Note: the PDK is modified. The flow below ran on IHP SG13G2 with a modified .lib file, in which the cells' delays, pin capacitances and power were randomly rescaled. The results are therefore not those of the original IHP SG13G2. The other PDK files (.lef, .gds, wire RC) are unchanged.

[src/rtl/icache_pkg.sv]
// Shared types, default geometry and address-field helpers for the instruction cache refill controller.
package icache_pkg;

    localparam int unsigned LINE_WORDS_DEF = 4;
    localparam int unsigned NUM_LINES_DEF  = 64;
    localparam int unsigned ADDR_W_DEF     = 32;
    localparam int unsigned MAX_ADDR_W     = 64;

    localparam int unsigned OFFSET_W = $clog2(LINE_WORDS_DEF * 4);
    localparam int unsigned INDEX_W  = $clog2(NUM_LINES_DEF);
    localparam int unsigned TAG_W    = ADDR_W_DEF - OFFSET_W - INDEX_W;

    typedef enum logic [1:0] {
        IDLE,
        FILL,
        COMMIT
    } state_e;

    // Helpers take widths as arguments so any legal geometry can share them.
    function automatic logic [MAX_ADDR_W-1:0] addr_index(input logic [MAX_ADDR_W-1:0] addr,
                                                         input int unsigned off_w,
                                                         input int unsigned idx_w);
        logic [MAX_ADDR_W-1:0] mask;
        mask = (MAX_ADDR_W'(1) << idx_w) - MAX_ADDR_W'(1);
        return (addr >> off_w) & mask;
    endfunction

    function automatic logic [MAX_ADDR_W-1:0] addr_tag(input logic [MAX_ADDR_W-1:0] addr,
                                                       input int unsigned off_w,
                                                       input int unsigned idx_w);
        return addr >> (off_w + idx_w);
    endfunction

    function automatic logic [MAX_ADDR_W-1:0] addr_line_base(input logic [MAX_ADDR_W-1:0] addr,
                                                             input int unsigned off_w);
        return (addr >> off_w) << off_w;
    endfunction

endpackage

[src/rtl/icache_tag_array.sv]
// Direct-mapped tag/valid store: combinational read, single write port, one-cycle invalidate of all lines.
module icache_tag_array #(
    parameter int unsigned NUM_LINES = 64,
    parameter int unsigned IDX_W     = 6,
    parameter int unsigned TAG_W     = 22
) (
    input  logic             clk,
    input  logic             rst,
    input  logic [IDX_W-1:0] rd_idx,
    output logic             rd_valid,
    output logic [TAG_W-1:0] rd_tag,
    input  logic             we,
    input  logic [IDX_W-1:0] wr_idx,
    input  logic [TAG_W-1:0] wr_tag,
    input  logic             clear_all
);

    logic [NUM_LINES-1:0] valid_q;
    logic [TAG_W-1:0]     tag_q [NUM_LINES];

    always_ff @(posedge clk) begin
        if (rst) begin
            valid_q <= '0;
        end else if (clear_all) begin
            valid_q <= '0;
        end else if (we) begin
            valid_q[wr_idx] <= 1'b1;
        end
    end

    // Tags are qualified by valid, so they need no reset.
    always_ff @(posedge clk) begin
        if (we) begin
            tag_q[wr_idx] <= wr_tag;
        end
    end

    assign rd_valid = valid_q[rd_idx];
    assign rd_tag   = tag_q[rd_idx];

endmodule

[src/rtl/icache_refill_ctrl.sv]
// Instruction cache controller: hit/miss lookup, fetch stall, line refill sequencing, flush and misalignment flag.
module icache_refill_ctrl
    import icache_pkg::*;
#(
    parameter int unsigned LINE_WORDS = LINE_WORDS_DEF,
    parameter int unsigned NUM_LINES  = NUM_LINES_DEF,
    parameter int unsigned ADDR_W     = ADDR_W_DEF
) (
    input  logic              clk,
    input  logic              rst,
    input  logic              fetch_valid,
    input  logic [ADDR_W-1:0] fetch_address,
    output logic              fetch_stall,
    output logic              misaligned,
    output logic              mem_req,
    output logic [ADDR_W-1:0] mem_addr,
    input  logic              mem_ack,
    input  logic [31:0]       mem_rdata,
    output logic              refill_we,
    output logic [ADDR_W-1:0] refill_address,
    output logic [31:0]       refill_data,
    input  logic              flush,
    output logic [15:0]       refill_count
);

    localparam int unsigned OFF_W  = $clog2(LINE_WORDS * 4);
    localparam int unsigned IDX_W  = $clog2(NUM_LINES);
    localparam int unsigned TG_W   = ADDR_W - OFF_W - IDX_W;
    localparam int unsigned BEAT_W = (LINE_WORDS > 1) ? $clog2(LINE_WORDS) : 1;

    state_e              state_q, state_d;
    logic [BEAT_W-1:0]   beat_q, beat_d;
    logic [ADDR_W-1:0]   line_base_q, line_base_d;
    logic                flush_pend_q, flush_pend_d;
    logic [15:0]         refill_count_q, refill_count_d;
    logic                misaligned_q, misaligned_d;

    logic [IDX_W-1:0]    fetch_idx, line_idx;
    logic [TG_W-1:0]     fetch_tag, line_tag;
    logic                rd_valid;
    logic [TG_W-1:0]     rd_tag;
    logic                hit_c, misalign_now_c;
    logic                tag_we, clear_all;

    assign fetch_idx      = IDX_W'(addr_index(MAX_ADDR_W'(fetch_address), OFF_W, IDX_W));
    assign fetch_tag      = TG_W'(addr_tag(MAX_ADDR_W'(fetch_address), OFF_W, IDX_W));
    assign line_idx       = IDX_W'(addr_index(MAX_ADDR_W'(line_base_q), OFF_W, IDX_W));
    assign line_tag       = TG_W'(addr_tag(MAX_ADDR_W'(line_base_q), OFF_W, IDX_W));
    assign hit_c          = rd_valid & (rd_tag == fetch_tag);
    assign misalign_now_c = (fetch_address[1:0] != 2'b00);

    icache_tag_array #(
        .NUM_LINES (NUM_LINES),
        .IDX_W     (IDX_W),
        .TAG_W     (TG_W)
    ) u_tags (
        .clk       (clk),
        .rst       (rst),
        .rd_idx    (fetch_idx),
        .rd_valid  (rd_valid),
        .rd_tag    (rd_tag),
        .we        (tag_we),
        .wr_idx    (line_idx),
        .wr_tag    (line_tag),
        .clear_all (clear_all)
    );

    always_ff @(posedge clk) begin
        if (rst) begin
            state_q        <= IDLE;
            beat_q         <= '0;
            line_base_q    <= '0;
            flush_pend_q   <= 1'b0;
            refill_count_q <= '0;
            misaligned_q   <= 1'b0;
        end else begin
            state_q        <= state_d;
            beat_q         <= beat_d;
            line_base_q    <= line_base_d;
            flush_pend_q   <= flush_pend_d;
            refill_count_q <= refill_count_d;
            misaligned_q   <= misaligned_d;
        end
    end

    always_comb begin
        state_d        = state_q;
        beat_d         = beat_q;
        line_base_d    = line_base_q;
        flush_pend_d   = flush_pend_q;
        refill_count_d = refill_count_q;
        misaligned_d   = misaligned_q;
        fetch_stall    = 1'b1;
        mem_req        = 1'b0;
        mem_addr       = '0;
        refill_we      = 1'b0;
        refill_address = '0;
        refill_data    = '0;
        tag_we         = 1'b0;
        clear_all      = 1'b0;

        case (state_q)
            IDLE: begin
                fetch_stall = fetch_valid & ~misalign_now_c & ~hit_c;
                if (fetch_valid) begin
                    misaligned_d = misalign_now_c;
                end
                // Flush wins over a miss; the stalled fetch simply misses again next cycle.
                if (flush || flush_pend_q) begin
                    clear_all    = 1'b1;
                    flush_pend_d = 1'b0;
                end else if (fetch_stall) begin
                    line_base_d = ADDR_W'(addr_line_base(MAX_ADDR_W'(fetch_address), OFF_W));
                    beat_d      = '0;
                    state_d     = FILL;
                end
            end
            FILL: begin
                flush_pend_d = flush_pend_q | flush;
                mem_req      = 1'b1;
                mem_addr     = line_base_q + ADDR_W'({beat_q, 2'b00});
                if (mem_ack) begin
                    refill_we      = 1'b1;
                    refill_address = mem_addr;
                    refill_data    = mem_rdata;
                    beat_d         = beat_q + BEAT_W'(1);
                    if (beat_q == BEAT_W'(LINE_WORDS - 1)) begin
                        state_d = COMMIT;
                    end
                end
            end
            COMMIT: begin
                flush_pend_d = flush_pend_q | flush;
                tag_we       = 1'b1;
                if (refill_count_q != 16'hFFFF) begin
                    refill_count_d = refill_count_q + 16'd1;
                end
                state_d = IDLE;
            end
            default: begin
                state_d = IDLE;
            end
        endcase
    end

    assign misaligned   = misaligned_q;
    assign refill_count = refill_count_q;

endmodule

[config.mk]
export PLATFORM = ihp-sg13g2
export DESIGN_NAME = icache_refill_ctrl
export DESIGN_NICKNAME = d
export VERILOG_FILES = /design/src/rtl/icache_pkg.sv /design/src/rtl/icache_tag_array.sv /design/src/rtl/icache_refill_ctrl.sv
export SDC_FILE = /design/constraint.sdc
export NUM_CORES = 1
export LEC_CHECK = 0
export ABC_AREA = 1
export BUFFER_PORTS_ARGS = -buffer_cell sg13g2_buf_2
export CORE_MARGIN = 22
export CORE_UTILIZATION = 49
export DETAILED_ROUTE_END_ITERATION = 7
export LIB_FILES = /design/modified/sg13g2_stdcell_typ_1p20V_25C.lib
export PLACE_DENSITY_LB_ADDON = 0.2
export SLEW_MARGIN = 10
export SYNTH_ARGS = -nofsm -noshare
export SYNTH_HDL_FRONTEND = slang
export SYNTH_HIERARCHICAL = 1
export SYNTH_SLANG_ARGS = --single-unit
export TNS_END_PERCENT = 100
[constraint.sdc]
create_clock -name clk -period 4 [get_ports clk]
set_clock_uncertainty 0.05 [all_clocks]
set_input_delay 0.8 -clock clk [delete_from_list [all_inputs] [get_ports clk]]
set_output_delay 0.8 -clock clk [all_outputs]
set_load 0.03 [all_outputs]
[ihp-sg13g2_excerpts/config.mk]
# Some lines of ihp-sg13g2/config.mk
# A value set with ?= is a default, which the design's own settings replace.
export DONT_USE_CELLS += \
sg13g2_lgcp_1 \
sg13g2_sighold \
sg13g2_slgcp_1 \
sg13g2_dfrbp_2
export IO_PLACER_V ?= Metal2
export IO_PLACER_H ?= Metal3
export MIN_ROUTING_LAYER    ?= Metal2
export MAX_ROUTING_LAYER    ?= Metal5
[ihp-sg13g2_excerpts/tech.lef]
# Some lines of ihp-sg13g2/lef/sg13g2_tech.lef
LAYER Metal1
  TYPE ROUTING ;
  DIRECTION HORIZONTAL ;
  PITCH 0.42 ;
  WIDTH 0.16 ;
END Metal1
LAYER Metal2
  TYPE ROUTING ;
  DIRECTION VERTICAL ;
  PITCH 0.48 ;
  WIDTH 0.20 ;
END Metal2
LAYER Metal3
  TYPE ROUTING ;
  DIRECTION HORIZONTAL ;
  PITCH 0.42 ;
  WIDTH 0.20 ;
END Metal3
LAYER Metal4
  TYPE ROUTING ;
  DIRECTION VERTICAL ;
  PITCH 0.48 ;
  WIDTH 0.20 ;
END Metal4
LAYER Metal5
  TYPE ROUTING ;
  DIRECTION HORIZONTAL ;
  PITCH 0.42 ;
  WIDTH 0.20 ;
END Metal5
# Some lines of ihp-sg13g2/lef/sg13g2_stdcell.lef
SITE CoreSite
  CLASS CORE ;
  SIZE 0.48 BY 3.78 ;
END CoreSite
[ihp-sg13g2_excerpts/setRC.tcl]
# Some lines of ihp-sg13g2/setRC.tcl
# Resistance in kohm and capacitance in pF, per um of wire. Final timing uses extracted values instead.
set_layer_rc -layer Metal2 -resistance 2.53519E-03 -capacitance 1.69121E-04
set_layer_rc -layer Metal3 -resistance 1.54329E-03 -capacitance 1.82832E-04
set_layer_rc -layer Metal4 -resistance 6.31424E-04 -capacitance 1.66454E-04
set_layer_rc -layer Metal5 -resistance 6.84051E-04 -capacitance 8.57431E-05
set_wire_rc -signal -resistance 2.07259E-03 -capacitance 1.73072E-04
set_wire_rc -clock -resistance 2.48603E-03 -capacitance 1.44812E-04
[ihp-sg13g2_excerpts/modified/cells.lib]
/* modified .lib (not the original values) */
/* Excerpt of the modified library that the flow read. Cells: for some kinds of gate, the type with
   the most total area after synthesis of run 1. Some cells of the worst setup path after synthesis
   of run 1 are included. Delay tables are given for some arcs of that path, cut to the rows and
   columns near its slews and loads. Of an arc's conditions, only those that set its delay on the
   path are kept. Further tables are examples, with their first few index points only. Everything
   else is left out. */
/* /design/modified/sg13g2_stdcell_typ_1p20V_25C.lib (modified) */
library (sg13g2_stdcell_typ_1p20V_25C) {
  delay_model : table_lookup;
  capacitive_load_unit (1,pf);
  leakage_power_unit : "1pW";
  time_unit : "1ns";
  voltage_unit : "1V";
  nom_voltage : 1.2;
  power_lut_template (POWER_7x7ds1) {
    variable_1 : input_transition_time;
    variable_2 : total_output_net_capacitance;
  }
  lu_table_template (TIMING_DELAY_7x7ds1) {
    variable_1 : input_net_transition;
    variable_2 : total_output_net_capacitance;
  }
  power_lut_template (passive_POWER_7x1ds1) {
    variable_1 : input_transition_time;
  }
  cell (sg13g2_a21oi_1) {
    area : 9.072;
    cell_leakage_power : 168.281;
    pin (Y) {
      direction : "output";
      function : "!((A1*A2)+B1)";
      internal_power () {
        related_pin : "B1";
        rise_power (POWER_7x7ds1) {
          index_1 ("0.0186, 0.0966, 0.174");
          index_2 ("0.001, 0.0234, 0.039");
          values ( \
            "0.0024914, 0.00298849, 0.00294263", \
            "0.00242536, 0.00271201, 0.00276537", \
            "0.00259645, 0.00262697, 0.00269307" \
          );
        }
      }
    }
    pin (A1) {
      direction : "input";
      capacitance : 0.00379754;
      rise_capacitance : 0.00376226;
      fall_capacitance : 0.00383282;
    }
    pin (A2) {
      direction : "input";
      capacitance : 0.00384236;
      rise_capacitance : 0.00390073;
      fall_capacitance : 0.00378398;
    }
    pin (B1) {
      direction : "input";
      capacitance : 0.00362665;
      rise_capacitance : 0.00371549;
      fall_capacitance : 0.00353782;
    }
  }
  cell (sg13g2_a221oi_1) {
    area : 14.5152;
    pin (Y) {
      direction : "output";
      function : "!((A1*A2)+(B1*B2)+C1)";
      timing () {
        related_pin : "C1";
        timing_sense : negative_unate;
        timing_type : combinational;
        when : "(!A1 * !A2 * B1 * !B2)";
        cell_rise (TIMING_DELAY_7x7ds1) {
          index_1 ("0.0186, 0.0966");
          index_2 ("0.001, 0.0234, 0.039");
          values ( \
            "0.0565769, 0.211933, 0.317778", \
            "0.0829871, 0.241967, 0.348276" \
          );
        }
      }
    }
    pin (A1) {
      direction : "input";
      capacitance : 0.00373785;
      rise_capacitance : 0.00370597;
      fall_capacitance : 0.00376973;
    }
    pin (A2) {
      direction : "input";
      capacitance : 0.00378311;
      rise_capacitance : 0.00384396;
      fall_capacitance : 0.00372228;
    }
    pin (B1) {
      direction : "input";
      capacitance : 0.00368491;
      rise_capacitance : 0.00367442;
      fall_capacitance : 0.00369539;
    }
    pin (B2) {
      direction : "input";
      capacitance : 0.00380594;
      rise_capacitance : 0.00388741;
      fall_capacitance : 0.00372448;
    }
    pin (C1) {
      direction : "input";
      capacitance : 0.00359843;
      rise_capacitance : 0.00369605;
      fall_capacitance : 0.00350082;
    }
  }
  cell (sg13g2_and2_1) {
    area : 9.072;
    pin (X) {
      direction : "output";
      function : "(A*B)";
      timing () {
        related_pin : "A";
        timing_sense : positive_unate;
        timing_type : combinational;
        cell_rise (TIMING_DELAY_7x7ds1) {
          index_1 ("0.0186, 0.0966");
          index_2 ("0.001, 0.0234");
          values ( \
            "0.0961314, 0.195869", \
            "0.142806, 0.243955" \
          );
        }
      }
    }
    pin (A) {
      direction : "input";
      capacitance : 0.00249171;
      rise_capacitance : 0.00249348;
      fall_capacitance : 0.00248993;
    }
    pin (B) {
      direction : "input";
      capacitance : 0.0024854;
      rise_capacitance : 0.00253771;
      fall_capacitance : 0.00243309;
    }
  }
  cell (sg13g2_and3_1) {
    area : 12.7008;
    cell_leakage_power : 196.527;
    pin (X) {
      direction : "output";
      function : "(A*B*C)";
    }
    pin (A) {
      direction : "input";
      capacitance : 0.00248501;
      rise_capacitance : 0.00247803;
      fall_capacitance : 0.00249197;
    }
    pin (B) {
      direction : "input";
      capacitance : 0.00246412;
      rise_capacitance : 0.0025054;
      fall_capacitance : 0.00242284;
    }
    pin (C) {
      direction : "input";
      capacitance : 0.00247203;
      rise_capacitance : 0.00252508;
      fall_capacitance : 0.00241898;
    }
  }
  cell (sg13g2_buf_4) {
    area : 14.5152;
    pin (X) {
      direction : "output";
      function : "A";
      timing () {
        related_pin : "A";
        timing_sense : positive_unate;
        timing_type : combinational;
        cell_fall (TIMING_DELAY_7x7ds1) {
          index_1 ("0.0186, 0.0966, 0.174");
          index_2 ("0.001, 0.0936");
          values ( \
            "0.0911691, 0.184903", \
            "0.145774, 0.24098", \
            "0.181806, 0.280059" \
          );
        }
      }
    }
    pin (A) {
      direction : "input";
      capacitance : 0.00418343;
      rise_capacitance : 0.0043609;
      fall_capacitance : 0.00400597;
    }
  }
  cell (sg13g2_buf_8) {
    area : 23.5872;
    cell_leakage_power : 1205.28;
    pin (X) {
      direction : "output";
      function : "A";
    }
    pin (A) {
      direction : "input";
      capacitance : 0.00967933;
      rise_capacitance : 0.009841;
      fall_capacitance : 0.00951767;
    }
  }
  cell (sg13g2_dfrbpq_1) {
    area : 48.9888;
    cell_leakage_power : 954.665;
    pin (Q) {
      direction : "output";
      function : "IQ";
      timing () {
        related_pin : "CLK";
        timing_sense : non_unate;
        timing_type : rising_edge;
        cell_rise (TIMING_DELAY_7x7ds1) {
          index_1 ("0.0186, 0.0966, 0.174");
          index_2 ("0.001, 0.0234, 0.039");
          values ( \
            "0.161001, 0.228203, 0.272818", \
            "0.199699, 0.267493, 0.312228", \
            "0.226139, 0.293807, 0.338531" \
          );
        }
      }
    }
    pin (CLK) {
      direction : "input";
      capacitance : 0.0034621;
      rise_capacitance : 0.00371169;
      fall_capacitance : 0.00317091;
      internal_power () {
        rise_power (passive_POWER_7x1ds1) {
          index_1 ("0.0186, 0.0966, 0.174");
          values ( \
            "0.0204366, 0.0197219, 0.0197708" \
          );
        }
      }
    }
    pin (D) {
      direction : "input";
      capacitance : 0.00177452;
      rise_capacitance : 0.00176191;
      fall_capacitance : 0.00178715;
    }
    pin (RESET_B) {
      direction : "input";
      capacitance : 0.00635832;
      rise_capacitance : 0.00637074;
      fall_capacitance : 0.00634798;
    }
    ff (IQ,IQN) {
      clear : "RESET_B'";
      clocked_on : "CLK";
      next_state : "D";
    }
  }
  cell (sg13g2_inv_1) {
    area : 5.4432;
    cell_leakage_power : 98.285;
    pin (Y) {
      direction : "output";
      function : "!(A)";
      timing () {
        related_pin : "A";
        timing_sense : negative_unate;
        timing_type : combinational;
        cell_fall (TIMING_DELAY_7x7ds1) {
          index_1 ("0.0186, 0.0966");
          index_2 ("0.001, 0.0234, 0.039, 0.0648");
          values ( \
            "0.0202815, 0.0735912, 0.10874, 0.166797", \
            "0.0404779, 0.120207, 0.158592, 0.217933" \
          );
        }
      }
    }
    pin (A) {
      direction : "input";
      capacitance : 0.00324022;
      rise_capacitance : 0.0032987;
      fall_capacitance : 0.00318175;
    }
  }
  cell (sg13g2_nand2_1) {
    area : 7.2576;
    cell_leakage_power : 88.5577;
    pin (Y) {
      direction : "output";
      function : "!(A*B)";
      timing () {
        related_pin : "B";
        timing_sense : negative_unate;
        timing_type : combinational;
        cell_fall (TIMING_DELAY_7x7ds1) {
          index_1 ("0.0186, 0.0966");
          index_2 ("0.001, 0.0234, 0.039");
          values ( \
            "0.0441767, 0.161501, 0.241742", \
            "0.0752149, 0.207976, 0.289205" \
          );
        }
      }
    }
    pin (A) {
      direction : "input";
      capacitance : 0.00328996;
      rise_capacitance : 0.00333751;
      fall_capacitance : 0.00324241;
    }
    pin (B) {
      direction : "input";
      capacitance : 0.00339506;
      rise_capacitance : 0.00352947;
      fall_capacitance : 0.00326063;
    }
  }
  cell (sg13g2_nor2_1) {
    area : 7.2576;
    cell_leakage_power : 121.068;
    pin (Y) {
      direction : "output";
      function : "!(A+B)";
    }
    pin (A) {
      direction : "input";
      capacitance : 0.00307109;
      rise_capacitance : 0.0030423;
      fall_capacitance : 0.00309987;
    }
    pin (B) {
      direction : "input";
      capacitance : 0.00294825;
      rise_capacitance : 0.0030227;
      fall_capacitance : 0.00287379;
    }
  }
  cell (sg13g2_nor3_1) {
    area : 9.072;
    pin (Y) {
      direction : "output";
      function : "!(A+B+C)";
      timing () {
        related_pin : "C";
        timing_sense : negative_unate;
        timing_type : combinational;
        cell_rise (TIMING_DELAY_7x7ds1) {
          index_1 ("0.0186, 0.0966, 0.174");
          index_2 ("0.001, 0.0234, 0.039");
          values ( \
            "0.0928993, 0.432476, 0.663354", \
            "0.135078, 0.482191, 0.713974", \
            "0.162912, 0.533443, 0.764698" \
          );
        }
      }
    }
    pin (A) {
      direction : "input";
      capacitance : 0.00304109;
      rise_capacitance : 0.00299983;
      fall_capacitance : 0.00308234;
    }
    pin (B) {
      direction : "input";
      capacitance : 0.00305248;
      rise_capacitance : 0.00304278;
      fall_capacitance : 0.0030622;
    }
    pin (C) {
      direction : "input";
      capacitance : 0.00292775;
      rise_capacitance : 0.00300594;
      fall_capacitance : 0.00284955;
    }
  }
  cell (sg13g2_o21ai_1) {
    area : 9.072;
    cell_leakage_power : 167.165;
    pin (Y) {
      direction : "output";
      function : "!((A1+A2)*B1)";
      timing () {
        related_pin : "B1";
        timing_sense : negative_unate;
        timing_type : combinational;
        when : "(!A1 * A2)";
        cell_fall (TIMING_DELAY_7x7ds1) {
          index_1 ("0.0186, 0.0966");
          index_2 ("0.001, 0.0234, 0.039");
          values ( \
            "0.0317538, 0.130438, 0.197272", \
            "0.0533714, 0.171501, 0.239341" \
          );
        }
      }
      internal_power () {
        related_pin : "B1";
        rise_power (POWER_7x7ds1) {
          index_1 ("0.0186, 0.0966");
          index_2 ("0.001, 0.0234, 0.039");
          values ( \
            "0.00293444, 0.0038243, 0.00381109", \
            "0.00266869, 0.00341533, 0.00348286" \
          );
        }
      }
    }
    pin (A1) {
      direction : "input";
      capacitance : 0.00404586;
      rise_capacitance : 0.00415702;
      fall_capacitance : 0.0039347;
    }
    pin (A2) {
      direction : "input";
      capacitance : 0.00400872;
      rise_capacitance : 0.00423305;
      fall_capacitance : 0.00378439;
    }
    pin (B1) {
      direction : "input";
      capacitance : 0.00385156;
      rise_capacitance : 0.00395954;
      fall_capacitance : 0.00374357;
    }
  }
  cell (sg13g2_or3_1) {
    area : 12.7008;
    cell_leakage_power : 198.734;
    pin (X) {
      direction : "output";
      function : "(A+B+C)";
      timing () {
        related_pin : "A";
        timing_sense : positive_unate;
        timing_type : combinational;
        cell_rise (TIMING_DELAY_7x7ds1) {
          index_1 ("0.0186, 0.0966, 0.174");
          index_2 ("0.001, 0.0234");
          values ( \
            "0.0884423, 0.18111", \
            "0.144456, 0.237663", \
            "0.182537, 0.277241" \
          );
        }
      }
    }
    pin (A) {
      direction : "input";
      capacitance : 0.00264611;
      rise_capacitance : 0.00265691;
      fall_capacitance : 0.00263533;
    }
    pin (B) {
      direction : "input";
      capacitance : 0.00257818;
      rise_capacitance : 0.00261567;
      fall_capacitance : 0.0025407;
    }
    pin (C) {
      direction : "input";
      capacitance : 0.00245114;
      rise_capacitance : 0.00254938;
      fall_capacitance : 0.00235292;
    }
  }
  cell (sg13g2_tiehi) {
    area : 7.2576;
    cell_leakage_power : 109.164;
    pin (L_HI) {
      direction : "output";
      function : "1";
    }
  }
  cell (sg13g2_xnor2_1) {
    area : 14.5152;
    cell_leakage_power : 268.778;
    pin (Y) {
      direction : "output";
      function : "!(A^B)";
    }
    pin (A) {
      direction : "input";
      capacitance : 0.00618397;
      rise_capacitance : 0.00622048;
      fall_capacitance : 0.00614746;
    }
    pin (B) {
      direction : "input";
      capacitance : 0.00559714;
      rise_capacitance : 0.00562057;
      fall_capacitance : 0.00557371;
    }
  }
  cell (sg13g2_xor2_1) {
    area : 14.5152;
    pin (X) {
      direction : "output";
      function : "(A^B)";
      timing () {
        related_pin : "B";
        timing_sense : positive_unate;
        timing_type : combinational;
        when : "!A";
        cell_fall (TIMING_DELAY_7x7ds1) {
          index_1 ("0.0186, 0.0966");
          index_2 ("0.001, 0.0234, 0.039");
          values ( \
            "0.0850127, 0.14897, 0.18592", \
            "0.117787, 0.183261, 0.220527" \
          );
        }
      }
    }
    pin (A) {
      direction : "input";
      capacitance : 0.0063198;
      rise_capacitance : 0.00639502;
      fall_capacitance : 0.00624457;
    }
    pin (B) {
      direction : "input";
      capacitance : 0.00564917;
      rise_capacitance : 0.00573845;
      fall_capacitance : 0.0055599;
    }
  }
}
(results with the modified .lib)
==> Cells and area after synthesis of run 1, for the excerpt's cell types <==
{ "synth_cell_usage": {"columns": ["cell", "n", "total_area_um2"], "rows": [
  ["dfrbpq_1", 1522, 74561.0],
  ["o21ai_1", 1666, 15114.0],
  ["a21oi_1", 1371, 12437.7],
  ["nand2_1", 1712, 12425.0],
  ["buf_8", 196, 4623.1],
  ["buf_4", 287, 4165.9],
  ["inv_1", 730, 3973.5],
  ["nor2_1", 336, 2438.6],
  ["xnor2_1", 14, 203.2],
  ["xor2_1", 5, 72.6],
  ["nor3_1", 4, 36.3],
  ["a221oi_1", 1, 14.5],
  ["tiehi", 2, 14.5],
  ["and3_1", 1, 12.7],
  ["or3_1", 1, 12.7],
  ["and2_1", 1, 9.1],
  ["other types (22)", 1094, 10469.8],
  ["total", 8943, 140584.0]
]} }

==> Slew, load and delay along the worst setup path after synthesis of run 1 <==
Ideal clock, no wire load.
{ "synth_launch": {"path_type": "input -> output", "port_arrival_ns": 0.8000} }
{ "synth_arcs": {"columns": ["cell", "pins", "edges", "input_transition_ns", "fanout", "output_load_pF", "cell_delay_ns"], "rows": [
  ["buf_4", "A to X", "rise to rise", 0.0000, 5, 0.0262, 0.1189],
  ["inv_1", "A to Y", "rise to fall", 0.0620, 1, 0.0095, 0.0574],
  ["buf_8", "A to X", "fall to fall", 0.0438, 5, 0.0476, 0.1337],
  ["buf_8", "A to X", "fall to fall", 0.0496, 8, 0.0431, 0.1353],
  ["buf_8", "A to X", "fall to fall", 0.0474, 10, 0.0415, 0.1330],
  ["buf_4", "A to X", "fall to fall", 0.0465, 10, 0.0355, 0.1458],
  ["a21oi_1", "B1 to Y", "fall to rise", 0.0616, 1, 0.0040, 0.0721],
  ["o21ai_1", "B1 to Y", "rise to fall", 0.0618, 1, 0.0033, 0.0550],
  ["nand3_1", "B to Y", "fall to rise", 0.0548, 1, 0.0038, 0.0643],
  ["a21oi_1", "A1 to Y", "rise to fall", 0.0618, 1, 0.0039, 0.0641],
  ["o21ai_1", "A1 to Y", "fall to rise", 0.0472, 1, 0.0035, 0.0990],
  ["nand2_1", "B to Y", "rise to fall", 0.0766, 1, 0.0056, 0.0935],
  ["xor2_1", "B to X", "fall to fall", 0.0623, 1, 0.0035, 0.1106],
  ["a221oi_1", "C1 to Y", "fall to rise", 0.0516, 1, 0.0033, 0.0839],
  ["nand4_1", "A to Y", "rise to fall", 0.1039, 1, 0.0028, 0.1266],
  ["nor3_1", "C to Y", "fall to rise", 0.1036, 1, 0.0033, 0.1738],
  ["nand3_1", "A to Y", "rise to fall", 0.1586, 2, 0.0058, 0.1479],
  ["nand2b_1", "B to Y", "fall to rise", 0.1209, 2, 0.0063, 0.0974],
  ["and2_1", "A to X", "rise to rise", 0.0742, 1, 0.0033, 0.1398],
  ["inv_1", "A to Y", "rise to fall", 0.0493, 1, 0.0300, 0.1073]
]} }
{ "synth_capture": {"arrival_time_ns": 2.9596, "required_ns": 3.1500, "path_slack_ns": 0.1904} }

(results with the modified .lib)
==> results of run 1 <==
[worst paths after layout]
path	slack [ns]	depth (start not counted)	start	to
worst min register to register	0.26	2	u_tags/valid_q[14]	u_tags/valid_q[14]
worst min-delay path	0.26	2	u_tags/valid_q[14]	u_tags/valid_q[14]
worst max register to register	0.65	10	state_q[0]	u_tags/tag_q[61][6]
worst max-delay path	-0.94	23	fetch_address[4]	fetch_stall
[power by group]
| part | switching (µW) | internal, µW |
|---|---|---|
| clock | 5320 | 11900 |
| sequential | 23.2 | 38000 |
| combinational | 1330 | 819 |
| total | 6680 | 50800 |
[placed cells by master, fill, tap and decap left out, drive strengths merged]
master	instances
nand3	262
xnor2	14
or3	1
nor2	357
xor2	5
nor2b	35
a221oi	1
tiehi	1522
a22oi	30
nand3b	2
nor4	2
and2	1
o21ai	1666
a21oi	1377
nand2b	235
inv	775
or2	1
antennanp	2
tielo	4
nand2	1732
nor3	11
nand4	9
a21o	49
and3	1
dfrbpq	1522
buf	1921
[per-layer routing]
metal,vias to the layer above,global-route usage [%],share of wire [%]
Metal1,34200,-,-
Metal2,32100,30.9,46
Metal3,2490,24.1,48
Metal4,93,0.632,5.5
Metal5,-,0.189,0.61
[through the flow]
step / setup WS [ns] / total power [µW] / TNS (ns) / instance area [µm²] / hold slack, ns
detailed placement: -2.28 / 40500 / -59.68 / 156000 / 0.251
floorplan: 0.190 / 39700 / 0 / 152000 / 0.236
global route: -1.10 / 58100 / -1.10 / 169000 / 0.106
global placement: -1.63 / 40500 / -37.43 / 156000 / 0.247
finish: -0.938 / 57500 / -0.938 / 169000 / 0.263
CTS: -0.893 / 57300 / -3.84 / 168000 / 0.105
[critical path: stages]
cell and delay (ns):
buf_8 0.13, inv_8 0.06, buf_8 0.16, buf_8 0.16, buf_8 0.15, buf_1 0.18
a21oi_1 0.06, o21ai_1 0.06, nand3_1 0.35, a21oi_1 0.14, inv_1 0.07, a21oi_2 0.16
nand2_1 0.20, nand2_1 0.11, xnor2_1 0.11, nand3_1 0.15, nor4_2 0.24, nand3_1 0.18
buf_4 0.19, nand2b_1 0.07, and2_1 0.15, inv_2 0.05, buf_8 0.12
[cell type report]
type	instances	area [µm²]
Sequential cell	1522	74600
Fill cell	15200	116000
Antenna cell	2	10.9
Clock buffer	242	11000
Timing Repair Buffer	1679	18000
Tie cell	1526	11100
Multi-Input combinational cell	5791	49700
Inverter	775	4420
[kinds of logic after synthesis]
logic type                Yosys count
AOI/OAI and AO/OA                3123
and+or+nand+nor                  2649
DFF                              1522
buffers and inverters            1627
other                               3
xor gates and xnor gates           19
[state kept, by name, indices dropped and copies added (netlist names)]
register / cells
beat_q: 2
state_q: 2
flush_pend_q: 1
misaligned: 1
u_tags/tag_q: 1408
line_base_q: 28
u_tags/valid_q: 64
refill_count: 16
[what timing repair did]
action / 4_1_cts / 5_1_grt
resized for setup: 196 / 71
pin swaps: 40 / 56
endpoints found under the setup margin: 33 / 6
setup buffers: 29 / 8
endpoints found under the hold margin: 0 / 0
==> results, run 1 <==
- The total Metal3 wirelength after detailed routing is 177 mm.
- Once layout is complete, the utilization of the core stands at 59.2%.
- The wire length of the first global-routing pass is 532 mm.
- The proportion of synthesized chip area in sequential cells is 53.0%.
- The reported leakage power is 15.0 µW.
- The number of global-route vias before repair is 66,800.
- The floorplan step set the die height to 580 µm.
- In this run the core area contains 141 standard-cell rows.
- The area of the placeable core is 285,000 µm².
- The number of instances in the placed design is 11,300.
- Yosys instantiated no cell more often than nand2_1.
- The number of hold buffers added after CTS was 0.
- The total vias in the final route is 68,800.
- The mapped cell area is 141,000 µm².
- The number of synthesis warnings is 4.
- In the synthesized netlist, the cells that appear most often are nand2_1, o21ai_1, dfrbpq_1.
- Of all cell types, the one taking the most synthesized area is dfrbpq_1.
- The predominant post-synthesis flop cell is dfrbpq_1.
- For the worst setup path, the data arrival time is 4.09 ns.
- Summed over all nets, wire length on Metal4 after detailed routing comes to 20.6 mm.
- In the routed design, unresolved DRC markers number 0.
- After synthesis, the largest area contributor takes up 53.0% of total cell area.
- The top-level port count is 185.
- The clock passes through at most 4 buffers.
- The average wire per cell in the routed design is 32.2 µm.
- In this run the power density over the cells is 340 nW/µm².
- The number of H-tree levels is 5.
- Synthesis produced a netlist whose cell count is 8,943.
- The xor and xnor fraction of the mapped netlist area is 0.196%.
- By area the synthesized netlist is led by dfrbpq_1, o21ai_1, a21oi_1.
- For this design, the sink count on the clock tree is 1,522.
- The global-route usage over all layers is 13.8%.
- The starting utilization of the core area is 49.3%.
- The number of hold violations in the final report is 0.
- The area fraction in compound gates after synthesis is 20.3%.
- The path class of the tightest hold or removal check is flop to flop.
- Clock-pin slew was measured on the worst setup and hold paths at 0.04 ns.
- Of all nets on the critical path, the largest fanout is 8.
- The share of synthesized area spent on multiplexers is 0%.
- The required time reported for the critical path endpoint is 3.15 ns.
- After synthesis, the largest family of logic cells by area is compound AO/OA/AOI/OAI gates.
- In the post-route analysis, the smallest setup slack over all paths is -0.938 ns.
- The synthesized netlist contains 38 unique library cells.
- The post-route netlist has 9.52% of its cells at a drive strength greater than 1.
- Summed over all nets, the half-perimeter wirelength after detailed placement is 287 mm.
- For the pin with the worst max-slew slack, the measured transition is 1.18 ns.
- After synthesis the netlist holds a flip-flop and latch count of 1,522.
- The maximum achievable frequency is 203 MHz.
- After detailed routing, the number of vias per cell comes to 5.97.
- Dividing the final minimum period by the clock period gives 123%.
- The worst setup path is captured at an output port.
- The run finished, with violations left.
- After the last flow step, the layout net total stands at 11,600.
- Entering global routing, the biggest net connects 17 pins.
- The largest voltage drop on the vdd net is 11,000 µV.
- The count of buffers from port buffering is 178.
- The critical path launch point type is an input pin.
- The number of antenna violations at the first check in global routing is 4.
- The final standard cell count with taps included and fillers excluded is 11,500.
- The clock insertion delay at the later pin of the skew report is 0.73 ns.
- The category of the most critical setup path is input pin to output port.
- The congestion estimate from routability-driven global placement came to 0.568.
- The number of failing setup endpoints in the final timing report is 1.
- The TritonCTS clock tree is done.
- The checks that failed: fanout limit, setup timing.
- The first routing iteration left 4,939 violations.
- The count of final max-slew check failures is 0.
- After detailed routing, the wire length on Metal2 is 171 mm.
- The final period demand of the worst path is 4.94 ns.
- The number of max-fanout violations in the final report is 3.
- The number of violations of the max-capacitance limit is 0.
- The overall die width is 580 µm.
- The synthesized area per cell is 15.7 µm².
- The worst relative slew slack is 52.9%.
- The number of detailed-route iterations in the first pass is 5.
- The die covers 336,000 µm².
- Setup repair after global routing could not meet its margin everywhere.
- The total wire length after detailed routing is 371 mm.
- The simple-gate portion of the synthesized area is 14.6%.
- From synthesis to final layout, the design area changed by 20.1%.
- The cell at the root of the clock tree is buf_16.
- The CTS buffer count is 240.
- The post-detailed-route count of antenna-violating nets is 0.
- During tapcell insertion the tool placed 0 well taps.
- For this run the aggregate overflow at the end of global routing stands at 0.
No activity file was read; power rests on OpenSTA's default activity.
==> run 2, diff against run 1 <==
==> constraint.sdc (replaced) <==
create_clock -name clk -period 4.2 [get_ports clk]
set_clock_uncertainty 0.05 [all_clocks]
set_input_delay 0.84 -clock clk [delete_from_list [all_inputs] [get_ports clk]]
set_output_delay 0.84 -clock clk [all_outputs]
set_load 0.03 [all_outputs]
(results with the modified .lib)
==> run 2 against run 1 <==
  * The flow still finishes with violations (fanout limit, setup timing)
  * Power down 4.8%
  * Combinational power shrank 6%
  * Sequential share of layout area increased by 0.13 points
  * Routed wire length fell by 0.55%
  * Utilization down 0.18 points
  * Largest power group unchanged
  * First-iteration DRC count fell by 3.8%
  * Final area down 0.30%
  * Count of clock-buffer cells in the layout did not move
  * Setup slack improved by 0.032 ns
  * Critical path depth decreased by 3
  * Clock power fell by 5%
  * Final cell count is essentially flat
==> results, run 2 (synthesis gave the netlist of run 1 again) <==
- The run finished, with violations left.
- The checks that failed: fanout limit, setup timing.
- In the global route stage, Metal2 resource usage came out at 30.6%.
- The Metal4 demand-to-capacity share in global routing is 0.434%.
- Wires add up to 369 mm.
- The height of the chip is 580 µm.
- The worst setup path is captured at an output port.
- The category of the most critical setup path is input pin to output port.
- The internal power consumption is 48,300 µW.
- The final layout net count is 11,600.
- The worst hold slack after final layout is 0.262 ns.
- The final period demand of the worst path is 5.11 ns.
- The number of global-route vias before repair is 67,200.
- The post-detailed-route count of antenna-violating nets is 0.
- The net switching power of the design is 6370 µW.
- During tapcell insertion the tool placed 0 well taps.
- Entering global routing, the biggest net connects 17 pins.
- For this configuration, the core starts out at a cell density of 49.3%.
- The Metal3 global-route usage is 24.4%.
- The required time reported for the critical path endpoint is 3.31 ns.
- The count of final max-slew check failures came to 0.
- Port buffering added 178 buffers.
- The average wire per cell in the routed design is 32.0 µm.
- The number of antenna violations at the first check in global routing is 3.
- The layout overhead on the synthesized area is 19.7%.
- In the final layout, the share of cells above drive strength 1 is 9.14%.
- The final standard cell count with taps included and fillers excluded is 11,500.
- The maximum achievable frequency is 196 MHz.
- Setup repair after global routing could not meet its margin everywhere.
- The worst relative slew slack is 60.5%.
- For this run, the detailed router's first-pass iteration total came to 7.
- The number of design-rule violations left by the first detailed-router iteration is 4,750.
- The number of failing setup endpoints in the final timing report is 1.
- The cell row count is 141.
- The most common cell after layout, fill and taps aside is nand2_1.
- The number of max-fanout violations in the final report came to 1.
- Global routing consumed, over all layers together, 13.7% of the routing resources.
- For the pin with the worst max-slew slack, the measured transition is 0.989 ns.
- The worst setup path is launched from an input pin.
- The most heavily used metal layer in global routing is Metal2.
- The first global-routing pass estimated 530 mm of wire.
- The clock insertion delay at the later pin of the skew report is 0.73 ns.
- Summing all placed instances gives a cell area of 156,000 µm².
- The number of hold violations in the final report came to 0.
- The last weighted congestion value of the routability-driven placer is 0.566.
- Summed over all cells, the static leakage comes to 15.1 µW.
- The die outline area is 336,000 µm².
- The post-route worst setup slack is -0.906 ns.
- The final-layout setup total negative slack is -0.906 ns.
- STA puts the critical path data arrival time at 4.22 ns.
- The cell at the root of the clock tree is buf_16.
- In the routed design, unresolved DRC markers number 0.
- The final worst-path cycle share is 122%.
- The combinational share of power is 3.7%.
- In this run the horizontal extent of the chip is 580 µm.
- The total power after layout is 54,700 µW.
- The register with the most flip-flops is u_tags/tag_q.
- Power spread over the standard cell area amounts to 325 nW/µm².
- Clock-pin slew was measured on the worst setup and hold paths at 0.04 ns.
- In this run, placement finished with an instance count of 11,300.
- The clock passes through at most 4 buffers.
- Max-cap violations in this run came to 0.
- The total overflow reported by the global router is 0.
- The number of hold-repair buffers added at the cts stage is 0.
- Sequential cells burn 66.2% of the power.
- For this design the top-level I/O count stands at 185.
- The number of H-tree levels is 5.
- The repair_antennas step left the layout with diodes totalling 0.
- Across the VDD grid, the largest voltage drop is 25,300 µV.
- The register with the most flip-flops in the layout has 1,408 of them.
- The maximum net fanout on the critical path is 8.
- The TritonCTS sink count is 1,522.
- Clock tree synthesis inserted a total of 240 buffers.
- The largest registers in the layout are u_tags/tag_q: 1408 flops, u_tags/valid_q: 64 flops, line_base_q: 28 flops.
- The finished cells cover 168,000 µm².
- The switching share of total power is 11.6%.
- The half-perimeter wire length after detailed placement is 287 mm.
- The mean number of vias per cell is 5.97.
- The floorplan step defined a core boundary enclosing 285,000 µm².
- The worst hold path belongs to the class flop to flop.
- In this run, the clock network consumes 30.1% of the power.
- In the layout the commonest cells are nand2_1, o21ai_1, dfrbpq_1, tiehi, a21oi_1.
- The TritonCTS clock tree is done.
- The total vias in the final route is 68,900.
==> run 2: cell types whose count changed in the layout (fill, tap and decap cells not counted), moves of 10 or more <==
cell,before,now
buf_16,295,282
a21oi_2,46,35
a21oi_1,1331,1342
buf_8,149,159
nand2_2,52,36
nand2_1,1680,1696
buf_1,1008,1028
buf_4,103,91
==> run 2: worst max-delay path, stage by stage <==
cell	delay [ns]
buf_16	0.10
buf_16	0.14
buf_4	0.25
buf_2	0.27
buf_1	0.33
o21ai_1	0.14
nand3_1	0.10
a21oi_1	0.09
o21ai_1	0.14
buf_4	0.23
nand2_1	0.10
xnor2_1	0.17
nand3_1	0.22
nor4_2	0.32
nand3_1	0.18
buf_4	0.18
nand2b_1	0.07
and2_1	0.16
inv_2	0.05
buf_8	0.12
==> run 2: layer usage <==
metal | wire [µm] | share of wire (%) | vias to the layer above
Metal1 | - | - | 34200
Metal2 | 170000 | 46 | 32200
Metal3 | 179000 | 48 | 2428
Metal4 | 19500 | 5.3 | 64
Metal5 | 884 | 0.24 | -
==> run 2: cell type report <==
| type | instances | area, µm² |
|---|---|---|
| sequential | 1522 | 74600 |
| clock buffer | 242 | 11000 |
| tie | 1526 | 11100 |
| inverter | 775 | 4400 |
| timing repair buffer | 1687 | 17700 |
| multi-input combinational | 5791 | 49600 |
| fill | 15100 | 117000 |
==> run 2: power by group through the flow <==
stage	sequential (µW)	clock [µW]	combinational (µW)
floorplan	36700	0	1100
global placement	36700	0	1880
detailed placement	36700	0	1890
CTS	36200	16400	1950
global route	36200	16900	2160
finish	36200	16500	2030
==> run 2: stage by stage <==
stage	utilization [%]	setup slack (ns)
after floorplan	-	0.310
after global placement	54.7	-1.80
after detailed placement	54.7	-2.12
after CTS	58.9	-0.865
after global routing	59.0	-1.09
final	59.0	-0.906
==> run 2: worst paths after layout <==
check	depth (start not counted)	endpoint	start	slack (ns)
hold reg to reg	2	u_tags/valid_q[57]	u_tags/valid_q[57]	0.26
setup / recovery	20	fetch_stall	fetch_address[6]	-0.91
setup reg to reg	10	u_tags/tag_q[25][5]	state_q[0]	0.64
hold / removal	2	u_tags/valid_q[57]	u_tags/valid_q[57]	0.26
==> run 2: timing repair <==
item / CTS / global route
pin swaps: 25 / 31
endpoints found under the hold margin: 0 / 0
gates resized for setup: 115 / 47
endpoints found under the setup margin: 33 / 1
setup buffers: 15 / 2
